### src/rtl/fetch_pkg.sv
// Shared types and opcode constants for the instruction-fetch stage.
package fetch_pkg;

  typedef enum logic [1:0] {
    BOOT_LO   = 2'd0,
    BOOT_HI   = 2'd1,
    FETCH_OP  = 2'd2,
    FETCH_IMM = 2'd3
  } fetch_state_e;

  localparam int OPC_W = 5;

  localparam logic [OPC_W-1:0] OPC_NOP  = 5'b00000;
  localparam logic [OPC_W-1:0] OPC_IADD = 5'b00001;
  localparam logic [OPC_W-1:0] OPC_LDM  = 5'b01101;
  localparam logic [OPC_W-1:0] OPC_JMP  = 5'b10000;
  localparam logic [OPC_W-1:0] OPC_CALL = 5'b10001;
  localparam logic [OPC_W-1:0] OPC_RET  = 5'b10010;

  localparam logic [OPC_W-1:0] IMM_MASK_DEF  = 5'b11111;
  localparam logic [OPC_W-1:0] IMM_MATCH_DEF = OPC_LDM;

  function automatic logic is_two_word(input logic [OPC_W-1:0] opcode);
    return (opcode & IMM_MASK_DEF) == IMM_MATCH_DEF;
  endfunction

endpackage

### src/rtl/fetch_unit_if_id_reg.sv
// IF/ID pipeline slot: flush clears it, load captures new contents, otherwise it holds.
import fetch_pkg::*;

module if_id_reg #(
  parameter int INST_W = 16,
  parameter int PC_W   = 32
) (
  input  logic              clk,
  input  logic              rst_n,
  input  logic              load,
  input  logic              flush,
  input  logic              d_valid,
  input  logic [INST_W-1:0] d_instr,
  input  logic [INST_W-1:0] d_imm,
  input  logic [PC_W-1:0]   d_pc,
  input  logic [PC_W-1:0]   d_pc_next,
  output logic              q_valid,
  output logic [INST_W-1:0] q_instr,
  output logic [INST_W-1:0] q_imm,
  output logic [PC_W-1:0]   q_pc,
  output logic [PC_W-1:0]   q_pc_next
);

  logic              valid_q, valid_d;
  logic [INST_W-1:0] instr_q, instr_d;
  logic [INST_W-1:0] imm_q, imm_d;
  logic [PC_W-1:0]   pc_q, pc_d;
  logic [PC_W-1:0]   pc_next_q, pc_next_d;

  always_comb begin
    valid_d   = valid_q;
    instr_d   = instr_q;
    imm_d     = imm_q;
    pc_d      = pc_q;
    pc_next_d = pc_next_q;
    if (flush) begin
      valid_d   = 1'b0;
      instr_d   = '0;
      imm_d     = '0;
      pc_d      = '0;
      pc_next_d = '0;
    end else if (load) begin
      valid_d   = d_valid;
      instr_d   = d_instr;
      imm_d     = d_imm;
      pc_d      = d_pc;
      pc_next_d = d_pc_next;
    end
  end

  always_ff @(posedge clk or negedge rst_n) begin
    if (!rst_n) begin
      valid_q   <= 1'b0;
      instr_q   <= '0;
      imm_q     <= '0;
      pc_q      <= '0;
      pc_next_q <= '0;
    end else begin
      valid_q   <= valid_d;
      instr_q   <= instr_d;
      imm_q     <= imm_d;
      pc_q      <= pc_d;
      pc_next_q <= pc_next_d;
    end
  end

  assign q_valid   = valid_q;
  assign q_instr   = instr_q;
  assign q_imm     = imm_q;
  assign q_pc      = pc_q;
  assign q_pc_next = pc_next_q;

endmodule

### src/rtl/fetch_unit.sv
// Instruction-fetch stage: PC, one/two-word assembly FSM and IF/ID slot.
// Optional boot-vector PC load after reset is enabled with `define FETCH_BOOT_VECTOR_EN.
import fetch_pkg::*;

module fetch_unit #(
  parameter int                   INST_W    = 16,
  parameter int                   PC_W      = 32,
  parameter int                   OPCODE_W  = 5,
  parameter logic [OPCODE_W-1:0]  IMM_MASK  = IMM_MASK_DEF,
  parameter logic [OPCODE_W-1:0]  IMM_MATCH = IMM_MATCH_DEF,
  parameter logic [PC_W-1:0]      RESET_PC  = '0,
  parameter logic [PC_W-1:0]      BOOT_ADDR = '0
) (
  input  logic              clk,
  input  logic              rst_n,
  output logic [PC_W-1:0]   imem_addr,
  input  logic [INST_W-1:0] imem_rdata,
  input  logic              stall,
  input  logic              redirect,
  input  logic [PC_W-1:0]   redirect_pc,
  output logic              if_valid,
  output logic [INST_W-1:0] if_instr,
  output logic [INST_W-1:0] if_imm,
  output logic [PC_W-1:0]   if_pc,
  output logic [PC_W-1:0]   if_pc_next
);

`ifdef FETCH_BOOT_VECTOR_EN
  localparam bit           BOOT_EN = 1'b1;
  localparam fetch_state_e ST_RST  = BOOT_LO;
`else
  localparam bit           BOOT_EN = 1'b0;
  localparam fetch_state_e ST_RST  = FETCH_OP;
`endif
  localparam logic [PC_W-1:0] PC_RST = BOOT_EN ? BOOT_ADDR : RESET_PC;
  localparam logic [PC_W-1:0] PC_ONE = PC_W'(1);

  fetch_state_e      state_q, state_d;
  logic [PC_W-1:0]   pc_q, pc_d;
  logic [INST_W-1:0] hold_instr_q, hold_instr_d;
  logic [PC_W-1:0]   hold_pc_q, hold_pc_d;

  logic              slot_load, slot_flush, slot_valid;
  logic [INST_W-1:0] slot_instr, slot_imm;
  logic [PC_W-1:0]   slot_pc, slot_pc_next;
  logic [PC_W-1:0]   pc_inc;
  logic              two_word;

  assign pc_inc   = pc_q + PC_ONE;
  assign two_word = (imem_rdata[INST_W-1 -: OPCODE_W] & IMM_MASK) == IMM_MATCH;

`ifdef FETCH_BOOT_VECTOR_EN
  logic [2*INST_W-1:0] boot_vec;
  // During boot the hold register temporarily carries the low boot word.
  assign boot_vec = {imem_rdata, hold_instr_q};
`endif

  always_comb begin
    state_d      = state_q;
    pc_d         = pc_q;
    hold_instr_d = hold_instr_q;
    hold_pc_d    = hold_pc_q;
    slot_load    = 1'b0;
    slot_flush   = 1'b0;
    slot_valid   = 1'b0;
    slot_instr   = '0;
    slot_imm     = '0;
    slot_pc      = '0;
    slot_pc_next = '0;
    case (state_q)
`ifdef FETCH_BOOT_VECTOR_EN
      BOOT_LO: begin
        hold_instr_d = imem_rdata;
        pc_d         = pc_inc;
        state_d      = BOOT_HI;
      end
      BOOT_HI: begin
        pc_d         = boot_vec[PC_W-1:0];
        hold_instr_d = '0;
        state_d      = FETCH_OP;
      end
`endif
      FETCH_OP, FETCH_IMM: begin
        if (redirect) begin
          pc_d         = redirect_pc;
          state_d      = FETCH_OP;
          hold_instr_d = '0;
          hold_pc_d    = '0;
          slot_flush   = 1'b1;
        end else if (!stall) begin
          pc_d = pc_inc;
          if (state_q == FETCH_IMM) begin
            slot_load    = 1'b1;
            slot_valid   = 1'b1;
            slot_instr   = hold_instr_q;
            slot_imm     = imem_rdata;
            slot_pc      = hold_pc_q;
            slot_pc_next = pc_inc;
            state_d      = FETCH_OP;
          end else if (two_word) begin
            // Opcode half of a two-word instruction: park it and emit a bubble.
            hold_instr_d = imem_rdata;
            hold_pc_d    = pc_q;
            slot_flush   = 1'b1;
            state_d      = FETCH_IMM;
          end else begin
            slot_load    = 1'b1;
            slot_valid   = 1'b1;
            slot_instr   = imem_rdata;
            slot_pc      = pc_q;
            slot_pc_next = pc_inc;
          end
        end
      end
      default: state_d = FETCH_OP;
    endcase
  end

  always_ff @(posedge clk or negedge rst_n) begin
    if (!rst_n) begin
      state_q      <= ST_RST;
      pc_q         <= PC_RST;
      hold_instr_q <= '0;
      hold_pc_q    <= '0;
    end else begin
      state_q      <= state_d;
      pc_q         <= pc_d;
      hold_instr_q <= hold_instr_d;
      hold_pc_q    <= hold_pc_d;
    end
  end

  assign imem_addr = pc_q;

  if_id_reg #(
    .INST_W (INST_W),
    .PC_W   (PC_W)
  ) u_if_id_reg (
    .clk       (clk),
    .rst_n     (rst_n),
    .load      (slot_load),
    .flush     (slot_flush),
    .d_valid   (slot_valid),
    .d_instr   (slot_instr),
    .d_imm     (slot_imm),
    .d_pc      (slot_pc),
    .d_pc_next (slot_pc_next),
    .q_valid   (if_valid),
    .q_instr   (if_instr),
    .q_imm     (if_imm),
    .q_pc      (if_pc),
    .q_pc_next (if_pc_next)
  );

endmodule
### config.mk
export PLATFORM = ihp-sg13g2
export DESIGN_NAME = fetch_unit
export DESIGN_NICKNAME = d
export VERILOG_FILES = /design/src/rtl/fetch_pkg.sv /design/src/rtl/fetch_unit_if_id_reg.sv /design/src/rtl/fetch_unit.sv
export SDC_FILE = /design/constraint.sdc
export NUM_CORES = 1
export LEC_CHECK = 0
export BUFFER_PORTS_ARGS = -buffer_cell sg13g2_buf_2
export CAP_MARGIN = 20
export CORE_MARGIN = 17
export CORE_UTILIZATION = 25
export CTS_CLUSTER_SIZE = 4
export DETAILED_ROUTE_END_ITERATION = 8
export PLACE_DENSITY = 0.41
export SKIP_CTS_REPAIR_TIMING = 1
export SYNTH_ARGS = -nofsm -noshare
export SYNTH_HDL_FRONTEND = slang
export SYNTH_SLANG_ARGS = --single-unit
### constraint.sdc
create_clock -name clk -period 4.05 [get_ports clk]
set_clock_uncertainty 0.05 [all_clocks]
set_input_delay 0.6075 -clock clk [delete_from_list [all_inputs] [get_ports clk]]
set_output_delay 0.6075 -clock clk [all_outputs]
set_load 0.02 [all_outputs]
### ihp-sg13g2_excerpts/config.mk
# From ihp-sg13g2/config.mk (excerpt)
# The design's config.mk overrides what is set with ?=.
export DONT_USE_CELLS += \
sg13g2_lgcp_1 \
sg13g2_sighold \
sg13g2_slgcp_1 \
sg13g2_dfrbp_2
export IO_PLACER_V ?= Metal2
export IO_PLACER_H ?= Metal3
export MIN_ROUTING_LAYER    ?= Metal2
export MAX_ROUTING_LAYER    ?= Metal5
### ihp-sg13g2_excerpts/tech.lef
# From ihp-sg13g2/lef/sg13g2_tech.lef (excerpt)
LAYER Metal1
  TYPE ROUTING ;
  DIRECTION HORIZONTAL ;
  PITCH 0.42 ;
  WIDTH 0.16 ;
END Metal1
LAYER Metal2
  TYPE ROUTING ;
  DIRECTION VERTICAL ;
  PITCH 0.48 ;
  WIDTH 0.20 ;
END Metal2
LAYER Metal3
  TYPE ROUTING ;
  DIRECTION HORIZONTAL ;
  PITCH 0.42 ;
  WIDTH 0.20 ;
END Metal3
LAYER Metal4
  TYPE ROUTING ;
  DIRECTION VERTICAL ;
  PITCH 0.48 ;
  WIDTH 0.20 ;
END Metal4
LAYER Metal5
  TYPE ROUTING ;
  DIRECTION HORIZONTAL ;
  PITCH 0.42 ;
  WIDTH 0.20 ;
END Metal5
# From ihp-sg13g2/lef/sg13g2_stdcell.lef (excerpt)
SITE CoreSite
  CLASS CORE ;
  SIZE 0.48 BY 3.78 ;
END CoreSite
### ihp-sg13g2_excerpts/setRC.tcl
# From ihp-sg13g2/setRC.tcl (excerpt)
# kohm/um and pF/um, for estimates until the routed wires are extracted.
set_layer_rc -layer Metal2 -resistance 2.53519E-03 -capacitance 1.69121E-04
set_layer_rc -layer Metal3 -resistance 1.54329E-03 -capacitance 1.82832E-04
set_layer_rc -layer Metal4 -resistance 6.31424E-04 -capacitance 1.66454E-04
set_layer_rc -layer Metal5 -resistance 6.84051E-04 -capacitance 8.57431E-05
set_wire_rc -signal -resistance 2.07259E-03 -capacitance 1.73072E-04
set_wire_rc -clock -resistance 2.48603E-03 -capacitance 1.44812E-04
### ihp-sg13g2_excerpts/cells.lib
/* An excerpt, not the whole library; the values are those that the flow read. Cells: for some kinds
   of gate, the type with the most instances after synthesis of the first run. It also covers part
   of the worst setup path after layout of the first run. Some of that path's arcs have their delay
   table, in full. Where several tables fit an arc's edges, the slowest sets its delay; tables that
   set no delay on this path are left out. Other cells, attributes and tables are omitted. */
/* ihp-sg13g2/lib/sg13g2_stdcell_typ_1p20V_25C.lib */
library (sg13g2_stdcell_typ_1p20V_25C) {
  delay_model : table_lookup;
  capacitive_load_unit (1,pf);
  leakage_power_unit : "1pW";
  time_unit : "1ns";
  voltage_unit : "1V";
  input_threshold_pct_fall : 50;
  input_threshold_pct_rise : 50;
  nom_temperature : 25;
  nom_voltage : 1.2;
  output_threshold_pct_fall : 50;
  output_threshold_pct_rise : 50;
  slew_lower_threshold_pct_fall : 20;
  slew_lower_threshold_pct_rise : 20;
  slew_upper_threshold_pct_fall : 80;
  slew_upper_threshold_pct_rise : 80;
  operating_conditions (sg13g2_stdcell_typ_1p20V_25C) {
    process : 1;
    temperature : 25;
    voltage : 1.2;
  }
  lu_table_template (TIMING_DELAY_7x7ds1) {
    variable_1 : input_net_transition;
    variable_2 : total_output_net_capacitance;
  }
  cell (sg13g2_dfrbpq_1) {
    area : 48.9888;
    cell_leakage_power : 510.516;
    pin (Q) {
      direction : "output";
      function : "IQ";
      max_capacitance : 0.3;
    }
    pin (CLK) {
      direction : "input";
      capacitance : 0.00276968;
    }
    pin (D) {
      direction : "input";
      capacitance : 0.00141962;
    }
    pin (RESET_B) {
      direction : "input";
      capacitance : 0.00508666;
    }
    ff (IQ,IQN) {
      clear : "RESET_B'";
      clocked_on : "CLK";
      next_state : "D";
    }
  }
  cell (sg13g2_inv_1) {
    area : 5.4432;
    cell_leakage_power : 63.0032;
    pin (Y) {
      direction : "output";
      function : "!(A)";
      max_capacitance : 0.3;
    }
    pin (A) {
      direction : "input";
      capacitance : 0.00286745;
    }
  }
  cell (sg13g2_nand2_1) {
    area : 7.2576;
    cell_leakage_power : 81.2456;
    pin (Y) {
      direction : "output";
      function : "!(A*B)";
      max_capacitance : 0.3;
    }
    pin (A) {
      direction : "input";
      capacitance : 0.00288593;
    }
    pin (B) {
      direction : "input";
      capacitance : 0.00297812;
    }
  }
  cell (sg13g2_nand4_1) {
    area : 10.8864;
    pin (Y) {
      direction : "output";
      function : "!(A*B*C*D)";
      max_capacitance : 0.3;
      timing () {
        related_pin : "C";
        timing_sense : negative_unate;
        timing_type : combinational;
        cell_fall (TIMING_DELAY_7x7ds1) {
          index_1 ("0.0186, 0.0966, 0.174, 0.3294, 0.6408, 1.263, 2.5074");
          index_2 ("0.001, 0.0234, 0.039, 0.0648, 0.108, 0.18, 0.3");
          values ( \
            "0.0791897, 0.257114, 0.379621, 0.581898, 0.920276, 1.48483, 2.42468", \
            "0.10484, 0.287102, 0.410026, 0.612881, 0.951772, 1.51633, 2.45636", \
            "0.122763, 0.31317, 0.436788, 0.639716, 0.978718, 1.5433, 2.48382", \
            "0.149237, 0.359991, 0.487556, 0.692292, 1.03187, 1.59691, 2.53813", \
            "0.184844, 0.43981, 0.57861, 0.793643, 1.13878, 1.70466, 2.64554", \
            "0.231357, 0.56474, 0.728882, 0.968928, 1.3381, 1.91894, 2.86522", \
            "0.305536, 0.750595, 0.96008, 1.24848, 1.67121, 2.30329, 3.28792" \
          );
        }
      }
    }
    pin (A) {
      direction : "input";
      capacitance : 0.00287103;
    }
    pin (B) {
      direction : "input";
      capacitance : 0.00301034;
    }
    pin (C) {
      direction : "input";
      capacitance : 0.00302907;
    }
    pin (D) {
      direction : "input";
      capacitance : 0.00299934;
    }
  }
  cell (sg13g2_xnor2_1) {
    area : 14.5152;
    pin (Y) {
      direction : "output";
      function : "!(A^B)";
      max_capacitance : 0.3;
      timing () {
        related_pin : "B";
        timing_sense : positive_unate;
        timing_type : combinational;
        when : "A";
        cell_rise (TIMING_DELAY_7x7ds1) {
          index_1 ("0.0186, 0.0966, 0.174, 0.3294, 0.6408, 1.263, 2.5074");
          index_2 ("0.001, 0.0234, 0.039, 0.0648, 0.108, 0.18, 0.3");
          values ( \
            "0.0680719, 0.134896, 0.177704, 0.248856, 0.36832, 0.567506, 0.899342", \
            "0.100331, 0.168662, 0.211868, 0.283028, 0.402285, 0.601294, 0.933372", \
            "0.121679, 0.190904, 0.234317, 0.305513, 0.424818, 0.623668, 0.955764", \
            "0.151833, 0.223555, 0.266759, 0.337825, 0.457747, 0.656362, 0.988317", \
            "0.193827, 0.272249, 0.315637, 0.386263, 0.505466, 0.704191, 1.03646", \
            "0.248798, 0.339586, 0.384086, 0.45566, 0.573466, 0.77121, 1.1025", \
            "0.320612, 0.432492, 0.480335, 0.552726, 0.672576, 0.87284, 1.20327" \
          );
        }
      }
    }
    pin (A) {
      direction : "input";
      capacitance : 0.00562179;
    }
    pin (B) {
      direction : "input";
      capacitance : 0.00508831;
    }
  }
}
# == Word-level counts from Yosys, hierarchy flattened ==
# Cells that the tools add are included.
# Widths: inputs -> output; s select.
# classes
bitwise,0
n_lt_le_gt_ge,0
reduce_logical,6
add_sub_neg,1
n_div,0
n_eq_ne,7
n_shift,0
multipliers,0
n_mux,54
# op_table
op,n
$mux 32,20
$mux 16,17
$add 32x1->32 const B,1
$mux 1,12
$mux 2,5
$eq 5x4->1 const B,1
$eq 2x2->1 const B,2
$ne 4x4->1 const B,1
$reduce_and 2->1,2
$reduce_and 4->1,1
$reduce_bool 2->1,2
$ne 3x3->1 const B,1
$ne 2x1->1 const B,1
$ne 2x2->1 const B,1
$reduce_or 2->1,1
# totals
in_bits,52
ff_bits,179
latch_bits,0
wordCells,77
ramBits,0
n_memories,0
out_inout_bits,129
rom_bits,0

# == Depth between registers and ports, before layout ==
# Gate-level depths: netlist of the first run.
# logic_depth
depth_word,8
mapped_depth,9
mapped_depth_nobuf,5

# == Cells and area by module ==
# From an unflattened synthesis of the first run, not the netlist that was laid out.
# hier_totals
cells_unflattened,1203
hier_area_um2,19221.5
# modules_own_cells
module,cells_per_inst,seq_area_each_um2,n_inst,area_per_inst_um2
fetch_unit,783,3968.1,1,10878.8
if_id_reg,420,4751.9,1,8342.6

# == Worst setup path before layout of the first run ==
# Ideal clock, no wire load.
# synth_timing
kind,input -> register
from,input imem_rdata[11]
to,register hold_instr_q[0]
path_buffers,3
stages,8
required_time_ps,3879
setup_ps,121
t_arrival_ps,1371
setup_slack_ps,2508
path_cell_list,nor2b_1 nand4_1 buf_1 nor2_1 or2_1 buf_2 buf_2 o21ai_1
# synth_via
elab_chain_len,3
# synth_rtl
item,line_no,rtl
start: declaration,fetch_unit.sv:17,"input logic [INST_W-1:0] imem_rdata,"
$eq 5x4->1,fetch_unit.sv:50,assign two_word = (imem_rdata[INST_W-1 -: OPCODE_W] & IMM_MASK) == IMM_MATCH;
$reduce_bool 2->1 (no line),n/a,
$reduce_and 4->1 (no line),n/a,
end signal: assignment,fetch_unit.sv:128,hold_instr_q <= hold_instr_d;
end: declaration,fetch_unit.sv:40,"logic [INST_W-1:0] hold_instr_q, hold_instr_d;"
# No other way between the ends.
# A chain may end at the register's enable or synchronous reset.

# == Worst setup path in the final report of the first run ==
# layout_timing
from,register pc_q[2] (netlist: imem_addr[2])
to,register pc_q[21] (netlist: imem_addr[21])
# layout_via
elab_chain_len,3
# layout_rtl
item,line_no,rtl
start: declaration,fetch_unit.sv:39,"logic [PC_W-1:0] pc_q, pc_d;"
start signal: assignment,fetch_unit.sv:127,pc_q <= pc_d;
$add 32x1->32,fetch_unit.sv:49,assign pc_inc = pc_q + PC_ONE;
$mux 32,fetch_unit.sv:90,end else if (!stall) begin
$mux 32,fetch_unit.sv:84,if (redirect) begin
# No other way between the ends. The select of a mux whose other input is x is not followed.

# == Use of the excerpt's cells after synthesis of the first run ==
# synth_cell_usage
lib_cell,n,area_um2
dfrbpq_1,178,8720.0
nand2_1,120,870.9
inv_1,119,647.7
xnor2_1,52,754.8
nand4_1,11,119.8
other types (27),411,4622.2
total,891,15735.4

# == Cell delays on the worst setup path of the routed design of the first run ==
# With extracted wires. A load is pins plus wire; the timer also models wire resistance, so a delay can differ from the table's value at that load.
# layout_path_start
kind,register -> register
launch_clk_at_ns,0.3781
# layout_path_arcs
lib_cell,arc,edges,wire_delay_in_ns,input_transition_ns,load_cap_pF,arc_delay_ns
dfrbpq_1,CLK->Q,rise->rise,0.0000,0.0300,0.0435,0.2824
nand4_1,C->Y,rise->fall,0.0009,0.1810,0.0332,0.3928
or4_1,D->X,fall->fall,0.0010,0.3855,0.0425,0.3787
buf_1,A->X,fall->fall,0.0012,0.1617,0.0374,0.1909
buf_1,A->X,fall->fall,0.0008,0.1218,0.0482,0.2039
buf_1,A->X,fall->fall,0.0012,0.1542,0.0459,0.2079
nor4_1,C->Y,fall->rise,0.0004,0.1474,0.0062,0.1956
xnor2_1,B->Y,rise->rise,0.0001,0.1726,0.0043,0.1315
o21ai_1,A2->Y,rise->fall,0.0000,0.0888,0.0017,0.0633
# layout_capture
t_arrival_ns,2.4307
required_time_ns,4.2568
setup_slack_ns,1.8261

==> results.ini, run 1 <==
[pwr]
power_density_nw_per_um2=249.1
max-vdd-ir-drop_mv=3.453
power.total_w=0.004672
leakagePower_nw=2760

[cts]
clock_sinks=178
clk_latency_ns=0.38
clkTransAtPathRegs_ns=0.03
cts_tree=built
cts_buffer_depth=3
numCtsBuffers=49
root_buffer=buf_8
h-tree-depth=5

[timing]
worstMarginPinSlew_ns=0.3855
fmax_mhz=449.7
slew_headroom=0.8462
rsz0062_at_grt=no
fin_crit_ns=2.224
period_share=0.5491
tns_ns=0
drv_fanout=1
drv_slew=0
finalWorstSetupSlack_ns=1.826
finalHoldViolCount=0
setup_viol_count_final=0

[layout]
final_area_sq_um=18760
area_delta_synth_final_pct=19.18
num_antenna_cells=0
fin_util=0.3047
nNetsFinal=1190
drive_above_1_share=0.2174
fillers=4143

[detailed_routing]
firstDrtPassIters=4
viasPerCell=5.946
drt_iter0_drc=239
routed_wl_um=39100
wl_per_cell_um=34.00
remaining_drc_errors=0
ant_nets=0
vias=6838

[setup_path]
arrival_ns=2.43
critical_path_class=register to register
r2r_cells=8
crit_path_end_kind=register
cp-start-kind=register
worstPathMaxFanout=8
required_ns=4.26

[place]
placedInstanceArea_sq_um=17180
dp_slack_ns=1.719
gp_congestion=0.4990
hpwlAfterDp_um=30240
io_buffer_count=180

[synth]
syn_nets=943
yosys.cell_types.count=32
ys_warn_count=1
synth-seq-cells=178
yosysTopAreaCell=dfrbpq_1
avgSynthCellArea_sq_um=17.66
syn_inst=891
ys_seq_area_frac=0.5542
yosysTopAreaCellShare=0.5542
netlist_top_cells_area=dfrbpq_1 55%, o21ai_1 5.9%, nand2_1 5.5%, a22oi_1 4.9%, xnor2_1 4.8%
synth_area_sq_um=15740

[floorplanning]
dieArea_sq_um=81170
die_height_um=284.9
initial_core_util=0.2556
std_cell_rows=65
io_pins=181
well_tap_count=0
die_width_um=284.9
fp.coreArea_sq_um=61560

[global_routing]
grt_pass1_wl_um=58220
grt_util_all_layers=0.06398
antenna_found_initial=0
grt_max_degree=17
grt-ovfl-total=0
grt_pass1_vias=7543

[status]
violations=fanout limit
status=complete, but fails checks

[run]
max_cap_viol_count=0

[min_path]
hp-class=register to register
hold_depth=1

sequential cells by signal, indices dropped and copies added (netlist names):
name / cells
u_if_id_reg.q_instr: 16
imem_addr: 32
u_if_id_reg.q_valid: 1
u_if_id_reg.q_pc_next: 32
state_q: 1
u_if_id_reg.q_pc: 32
u_if_id_reg.q_imm: 16
hold_pc_q: 32
hold_instr_q: 16
layer usage:
metal   global-route usage  up-vias  wire length (um)
Metal1                   -     3587                 -
Metal2              0.1481     3217             19820
Metal3              0.1110       34             18990
Metal4                   0        0               287
Metal5                   0        -                 0
cells in the mapped netlist:
cell / instances
o21ai_1: 103
nand3_1: 13
nor2b_1: 3
nand3b_1: 1
dlygate4sd2_1: 1
buf_16: 1
and3_1: 1
nor2_1: 23
inv_1: 119
or4_2: 2
and4_1: 4
a22oi_1: 71
and2_1: 7
or4_1: 3
nor4_1: 6
a21oi_1: 6
xnor2_1: 52
nand4_1: 11
or2_1: 2
buf_8: 10
mux2_1: 40
buf_2: 18
buf_4: 11
xor2_1: 11
nor3_1: 9
nor3_2: 12
nand2_1: 120
nor4_2: 3
dfrbpq_1: 178
a21o_1: 4
mux2_2: 1
buf_1: 45
cells by family after synthesis:
logic type	count (synthesis)	share of synthesized area
simple gates	220	0.1241
buf+inv	205	0.1012
mux	41	0.04739
compound gates	184	0.1150
flops	178	0.5542
xor+xnor	63	0.05811
critical path: stages (launching register included):
cell	delay (ns)
dfrbpq_1	0.28
nand4_1	0.39
or4_1	0.38
buf_1	0.19
buf_1	0.20
buf_1	0.21
nor4_1	0.20
xnor2_1	0.13
o21ai_1	0.06
report_power, final:
part	internal (W)	switching, W
clock	0.00118	0.000619
combinational	0.000127	0.000204
sequential	0.00247	0.0000618
total	0.00378	0.000884
per-stage QoR:
stage                     std cells  hold slack [ns]
after floorplan                 891           0.2045
final                          1150           0.2261
after global placement         1087           0.2140
after detailed placement       1087           0.2161
after CTS                      1150           0.2256
after global routing           1150           0.2399
final cells by class:
type	instances	area (sq um)	share of cell area
flip-flops and latches	178	8720	0.4649
multi-input cells	508	5425	0.2892
repair buffers	282	2384	0.1271
clock buffers	49	1504	0.08019
inverters	119	647.7	0.03453
clock inverters	14	76.20	0.004063
placed cells by master, fill, tap and decap left out, types with 6 or more instances in the layout:
master / netlist / routed
buf_2: 18 / 182
nor2_1: 23 / 23
nand2_1: 120 / 120
nand3_1: 13 / 13
nand4_1: 11 / 11
nor3_2: 12 / 12
a22oi_1: 71 / 71
buf_8: 10 / 33
nor4_1: 6 / 6
a21oi_1: 6 / 6
xnor2_1: 52 / 52
o21ai_1: 103 / 103
buf_16: 1 / 16
xor2_1: 11 / 11
dfrbpq_1: 178 / 178
inv_1: 119 / 133
buf_1: 45 / 99
nor3_1: 9 / 9
and2_1: 7 / 7
mux2_1: 40 / 40
path summary, 6_finish.rpt:
| check | to | slack (ns) | startpoint |
|---|---|---|---|
| worst max register to register | imem_addr[21]$_DFFE_PN0P_ | 1.83 | imem_addr[2]$_DFFE_PN0P_ |
| worst max-delay path | imem_addr[21]$_DFFE_PN0P_ | 1.83 | imem_addr[2]$_DFFE_PN0P_ |
| max in group asynchronous | imem_addr[15]$_DFFE_PN0P_ | 2.48 | rst_n |
| min in group asynchronous | u_if_id_reg.q_pc[4]$_DFFE_PN0P_ | 0.41 | rst_n |
| worst min register to register | hold_instr_q[12]$_DFFE_PN0P_ | 0.23 | hold_instr_q[12]$_DFFE_PN0P_ |
| worst min-delay path | hold_instr_q[12]$_DFFE_PN0P_ | 0.23 | hold_instr_q[12]$_DFFE_PN0P_ |
Power figures use the tool's default switching activity.
==> inputs of run 2 (changes only) <==
--- a/config.mk
+++ b/config.mk
@@ -5,13 +5,14 @@
 export SDC_FILE = /design/constraint.sdc
 export NUM_CORES = 1
 export LEC_CHECK = 0
+export ABC_AREA = 1
 export BUFFER_PORTS_ARGS = -buffer_cell sg13g2_buf_2
 export CAP_MARGIN = 20
 export CORE_MARGIN = 17
 export CORE_UTILIZATION = 25
 export CTS_CLUSTER_SIZE = 4
 export DETAILED_ROUTE_END_ITERATION = 8
-export PLACE_DENSITY = 0.41
+export PLACE_DENSITY = 0.43
 export SKIP_CTS_REPAIR_TIMING = 1
 export SYNTH_ARGS = -nofsm -noshare
 export SYNTH_HDL_FRONTEND = slang
==> constraint.sdc (replaced) <==
create_clock -name clk -period 1.9 [get_ports clk]
set_clock_uncertainty 0.05 [all_clocks]
set_input_delay 0.285 -clock clk [delete_from_list [all_inputs] [get_ports clk]]
set_output_delay 0.285 -clock clk [all_outputs]
set_load 0.02 [all_outputs]
==> run 2 against run 1 <==
Effect of this change: the flow finishes with violations (fanout limit, setup timing); clock-buffer cell count grew 1; via count grew 5.5%; clock power grew 110%; largest cell class unchanged; largest power group unchanged; highest routed layer unchanged.
==> results.ini, run 2 <==
[floorplanning]
initial_core_util=0.2547  ; was 0.2556
dieArea_sq_um=76190  ; was 81170 sq um
die_width_um=276.0  ; was 284.9 um
fp.coreArea_sq_um=57500  ; was 61560 sq um
std_cell_rows=63  ; was 65
well_tap_count=0  ; unchanged
die_height_um=276.0  ; was 284.9 um
io_pins=181  ; unchanged

[synth]
yosys.cell_types.count=23  ; was 32
synth-seq-cells=178  ; unchanged
yosysTopAreaCell=dfrbpq_1  ; unchanged
ys_warn_count=1  ; unchanged
synth_commonest_cells=211 x o21ai_1, 209 x nand2_1, 178 x dfrbpq_1  ; was 178 x dfrbpq_1, 120 x nand2_1, 119 x inv_1
yosysTopAreaCellShare=0.5955  ; was 0.5542
synth_area_sq_um=14640  ; was 15740 sq um
synth_most_common_cell=o21ai_1  ; was dfrbpq_1
avgSynthCellArea_sq_um=15.88  ; was 17.66 sq um
netlist_top_cells_area=dfrbpq_1 60%, o21ai_1 13%, nand2_1 10%, inv_1 4.6%, nand3_1 3.0%  ; was dfrbpq_1 55%, o21ai_1 5.9%, nand2_1 5.5%, a22oi_1 4.9%, xnor2_1 4.8%
syn_nets=974  ; was 943
synth_ff_type=dfrbpq_1  ; unchanged
ys_seq_area_frac=0.5955  ; was 0.5542
syn_inst=922  ; was 891

[cts]
clkTransAtPathRegs_ns=0.03  ; about the same
clk_latency_ns=0.38  ; about the same
numCtsBuffers=49  ; unchanged
h-tree-depth=5  ; unchanged
cts_tree=built  ; unchanged
clock_sinks=178  ; unchanged
root_buffer=buf_8  ; unchanged
cts_buffer_depth=3  ; unchanged

[layout]
layout_common_cells=211 x o21ai_1, 202 x nand2_1, 199 x buf_2  ; was 182 x buf_2, 178 x dfrbpq_1, 133 x inv_1
seqCellArea_sq_um=8725  ; was 8720 sq um
num_antenna_cells=0  ; unchanged
final_common_cell=o21ai_1  ; was buf_2
area_delta_synth_final_pct=28.03  ; was 19.18%
multi_input_area_sq_um=4843  ; was 5425 sq um
fillers=3860  ; was 4143
drive_above_1_share=0.2262  ; was 0.2174
final_area_sq_um=18750  ; was 18760 sq um
nNetsFinal=1308  ; was 1190

[setup_path]
reg2reg_to=u_if_id_reg.q_pc_next[29]$_DFFE_PN0P_  ; was imem_addr[21]$_DFFE_PN0P_
crit_path_end_kind=register  ; unchanged
worstPathMaxFanout=3  ; was 8
cp-start-kind=register  ; unchanged
critical_path_class=register to register  ; unchanged
r2r_cells=17  ; was 8
required_ns=2.11  ; was 4.26 ns
reg2reg_slack_ns=-0.33  ; was 1.83 ns
worst_r2r_startpoint=imem_addr[1]$_DFFE_PN0P_  ; was imem_addr[2]$_DFFE_PN0P_
arrival_ns=2.43  ; about the same

[timing]
worstMarginPinSlew_ns=0.4633  ; was 0.3855 ns
fin_crit_ns=2.225  ; was 2.224 ns
period_share=1.171  ; was 0.5491
rsz0062_at_grt=yes  ; was no
setup_viol_count_final=26  ; was 0
tns_ns=-6.450  ; was 0 ns
finalWorstSetupSlack_ns=-0.3255  ; was 1.826 ns
finalHoldViolCount=0  ; unchanged
drv_fanout=1  ; unchanged
drv_slew=0  ; unchanged
fmax_mhz=449.3  ; was 449.7 MHz
holdWs_ns=0.03678  ; was 0.2261 ns
slew_headroom=0.8152  ; was 0.8462

[detailed_routing]
firstDrtPassIters=4  ; unchanged
ant_nets=0  ; unchanged
wl_metal4_um=338  ; was 287 um
drt_iter0_drc=284  ; was 239
wl_metal3_um=18630  ; was 18990 um
viasPerCell=5.683  ; was 5.946
vias=7212  ; was 6838
wl_metal2_um=20250  ; was 19820 um
routed_wl_um=39210  ; was 39100 um
wl_per_cell_um=30.90  ; was 34.00 um
remaining_drc_errors=0  ; unchanged

[min_path]
hp-class=input port to register  ; was register to register
hold_end=u_if_id_reg.q_imm[0]$_DFFE_PN0P_  ; was hold_instr_q[12]$_DFFE_PN0P_
hold_depth=3  ; was 1
hp-start=imem_rdata[0]  ; was hold_instr_q[12]$_DFFE_PN0P_

[global_routing]
grt_pass1_wl_um=57860  ; was 58220 um
antenna_found_initial=0  ; unchanged
grt_util_all_layers=0.06741  ; was 0.06398
grt_pass1_vias=7810  ; was 7543
grt_max_degree=17  ; unchanged
grt-ovfl-total=0  ; unchanged

[place]
io_buffer_count=180  ; unchanged
hpwlAfterDp_um=31230  ; was 30240 um
placedInstanceArea_sq_um=17010  ; was 17180 sq um
gp_congestion=0.5158  ; was 0.4990

[status]
violations=fanout limit, setup timing  ; was fanout limit
status=complete, but fails checks  ; unchanged

[pwr]
power_density_nw_per_um2=536.5  ; was 249.1 nW/um^2
max-vdd-ir-drop_mv=12.95  ; was 3.453 mV
leakagePower_nw=2510  ; was 2760 nW

[run]
max_cap_viol_count=0  ; unchanged

==> run 2: cell count changes in the layout (fill, tap and decap cells not counted), sizes merged, moves of 40 or more <==
cell / change
o21ai: +108
a22oi: -41
xnor2: -51
mux2: -40
nand2: +93
buf: +57
==> run 2: kinds of logic (layout without fill, tap and decap cells) <==
family                 count (synthesis)  in the layout  synth area share
XOR/XNOR                               1              1         0.0009913
flip-flops                           178            178            0.5955
AND/OR/NAND/NOR                      300            300            0.1615
multiplexers                           1              1          0.001239
AO/OA/AOI/OAI                        257            257            0.1634
buffers and inverters                185            532           0.07744
==> run 2: area by class of cell <==
class / count / area share
clock buffers: 50 / 0.08062
clock inverters: 14 / 0.004065
inverters: 130 / 0.03871
multi-input cells: 559 / 0.2583
flip-flops and latches: 178 / 0.4654
repair buffers: 338 / 0.1529
==> run 2: stage by stage <==
| stage | util | setup WS, ns | cells | total power, W |
|---|---|---|---|---|
| after global routing | 0.3261 | -0.5198 | 1269 | 0.01040 |
| after detailed placement | 0.2958 | -0.3386 | 1195 | 0.006320 |
| after CTS | 0.3235 | -0.3569 | 1259 | 0.01013 |
| after global placement | 0.2958 | -0.3271 | 1195 | 0.006324 |
| final | 0.3261 | -0.3255 | 1269 | 0.01006 |
| after floorplan | - | -0.3754 | 922 | 0.005837 |
==> run 2: worst max-delay path by stage <==
stage / cells after the start / end / from
3_3_place_gp: 15 / imem_addr[30]$_DFFE_PN0P_ / imem_addr[2]$_DFFE_PN0P_
3_5_place_dp: 15 / imem_addr[30]$_DFFE_PN0P_ / imem_addr[2]$_DFFE_PN0P_
4_1_cts: 15 / imem_addr[30]$_DFFE_PN0P_ / imem_addr[2]$_DFFE_PN0P_
5_1_grt: 17 / imem_addr[27]$_DFFE_PN0P_ / imem_addr[2]$_DFFE_PN0P_
2_1_floorplan: 14 / imem_addr[31]$_DFFE_PN0P_ / imem_addr[1]$_DFFE_PN0P_
6_report: 17 / u_if_id_reg.q_pc_next[29]$_DFFE_PN0P_ / imem_addr[1]$_DFFE_PN0P_
==> run 2: layer usage <==
layer	up-vias	global-route usage	share of wire
Metal1	3841	-	-
Metal2	3313	0.1569	0.52
Metal3	58	0.1165	0.48
Metal4	0	0	0.0086
Metal5	-	0	0
==> run 2: power by group <==
| group | switching [W] | internal [W] |
|---|---|---|
| sequential | 0.0000960 | 0.00532 |
| combinational | 0.000566 | 0.000281 |
| clock | 0.00127 | 0.00253 |
==> run 2: critical path, cell delays in order (launching register included) <==
cell and delay [ns]:
dfrbpq_2 0.18, nand3_1 0.08, buf_4 0.10, nor3_2 0.09, nand4_1 0.18, nor3_2 0.10
nand4_1 0.11, buf_2 0.11, nor3_2 0.11, nand4_1 0.16, nor3_2 0.15, buf_1 0.11
buf_2 0.10, nand4_1 0.09, buf_2 0.13, o21ai_1 0.11, nand3_1 0.10, nand2_1 0.04
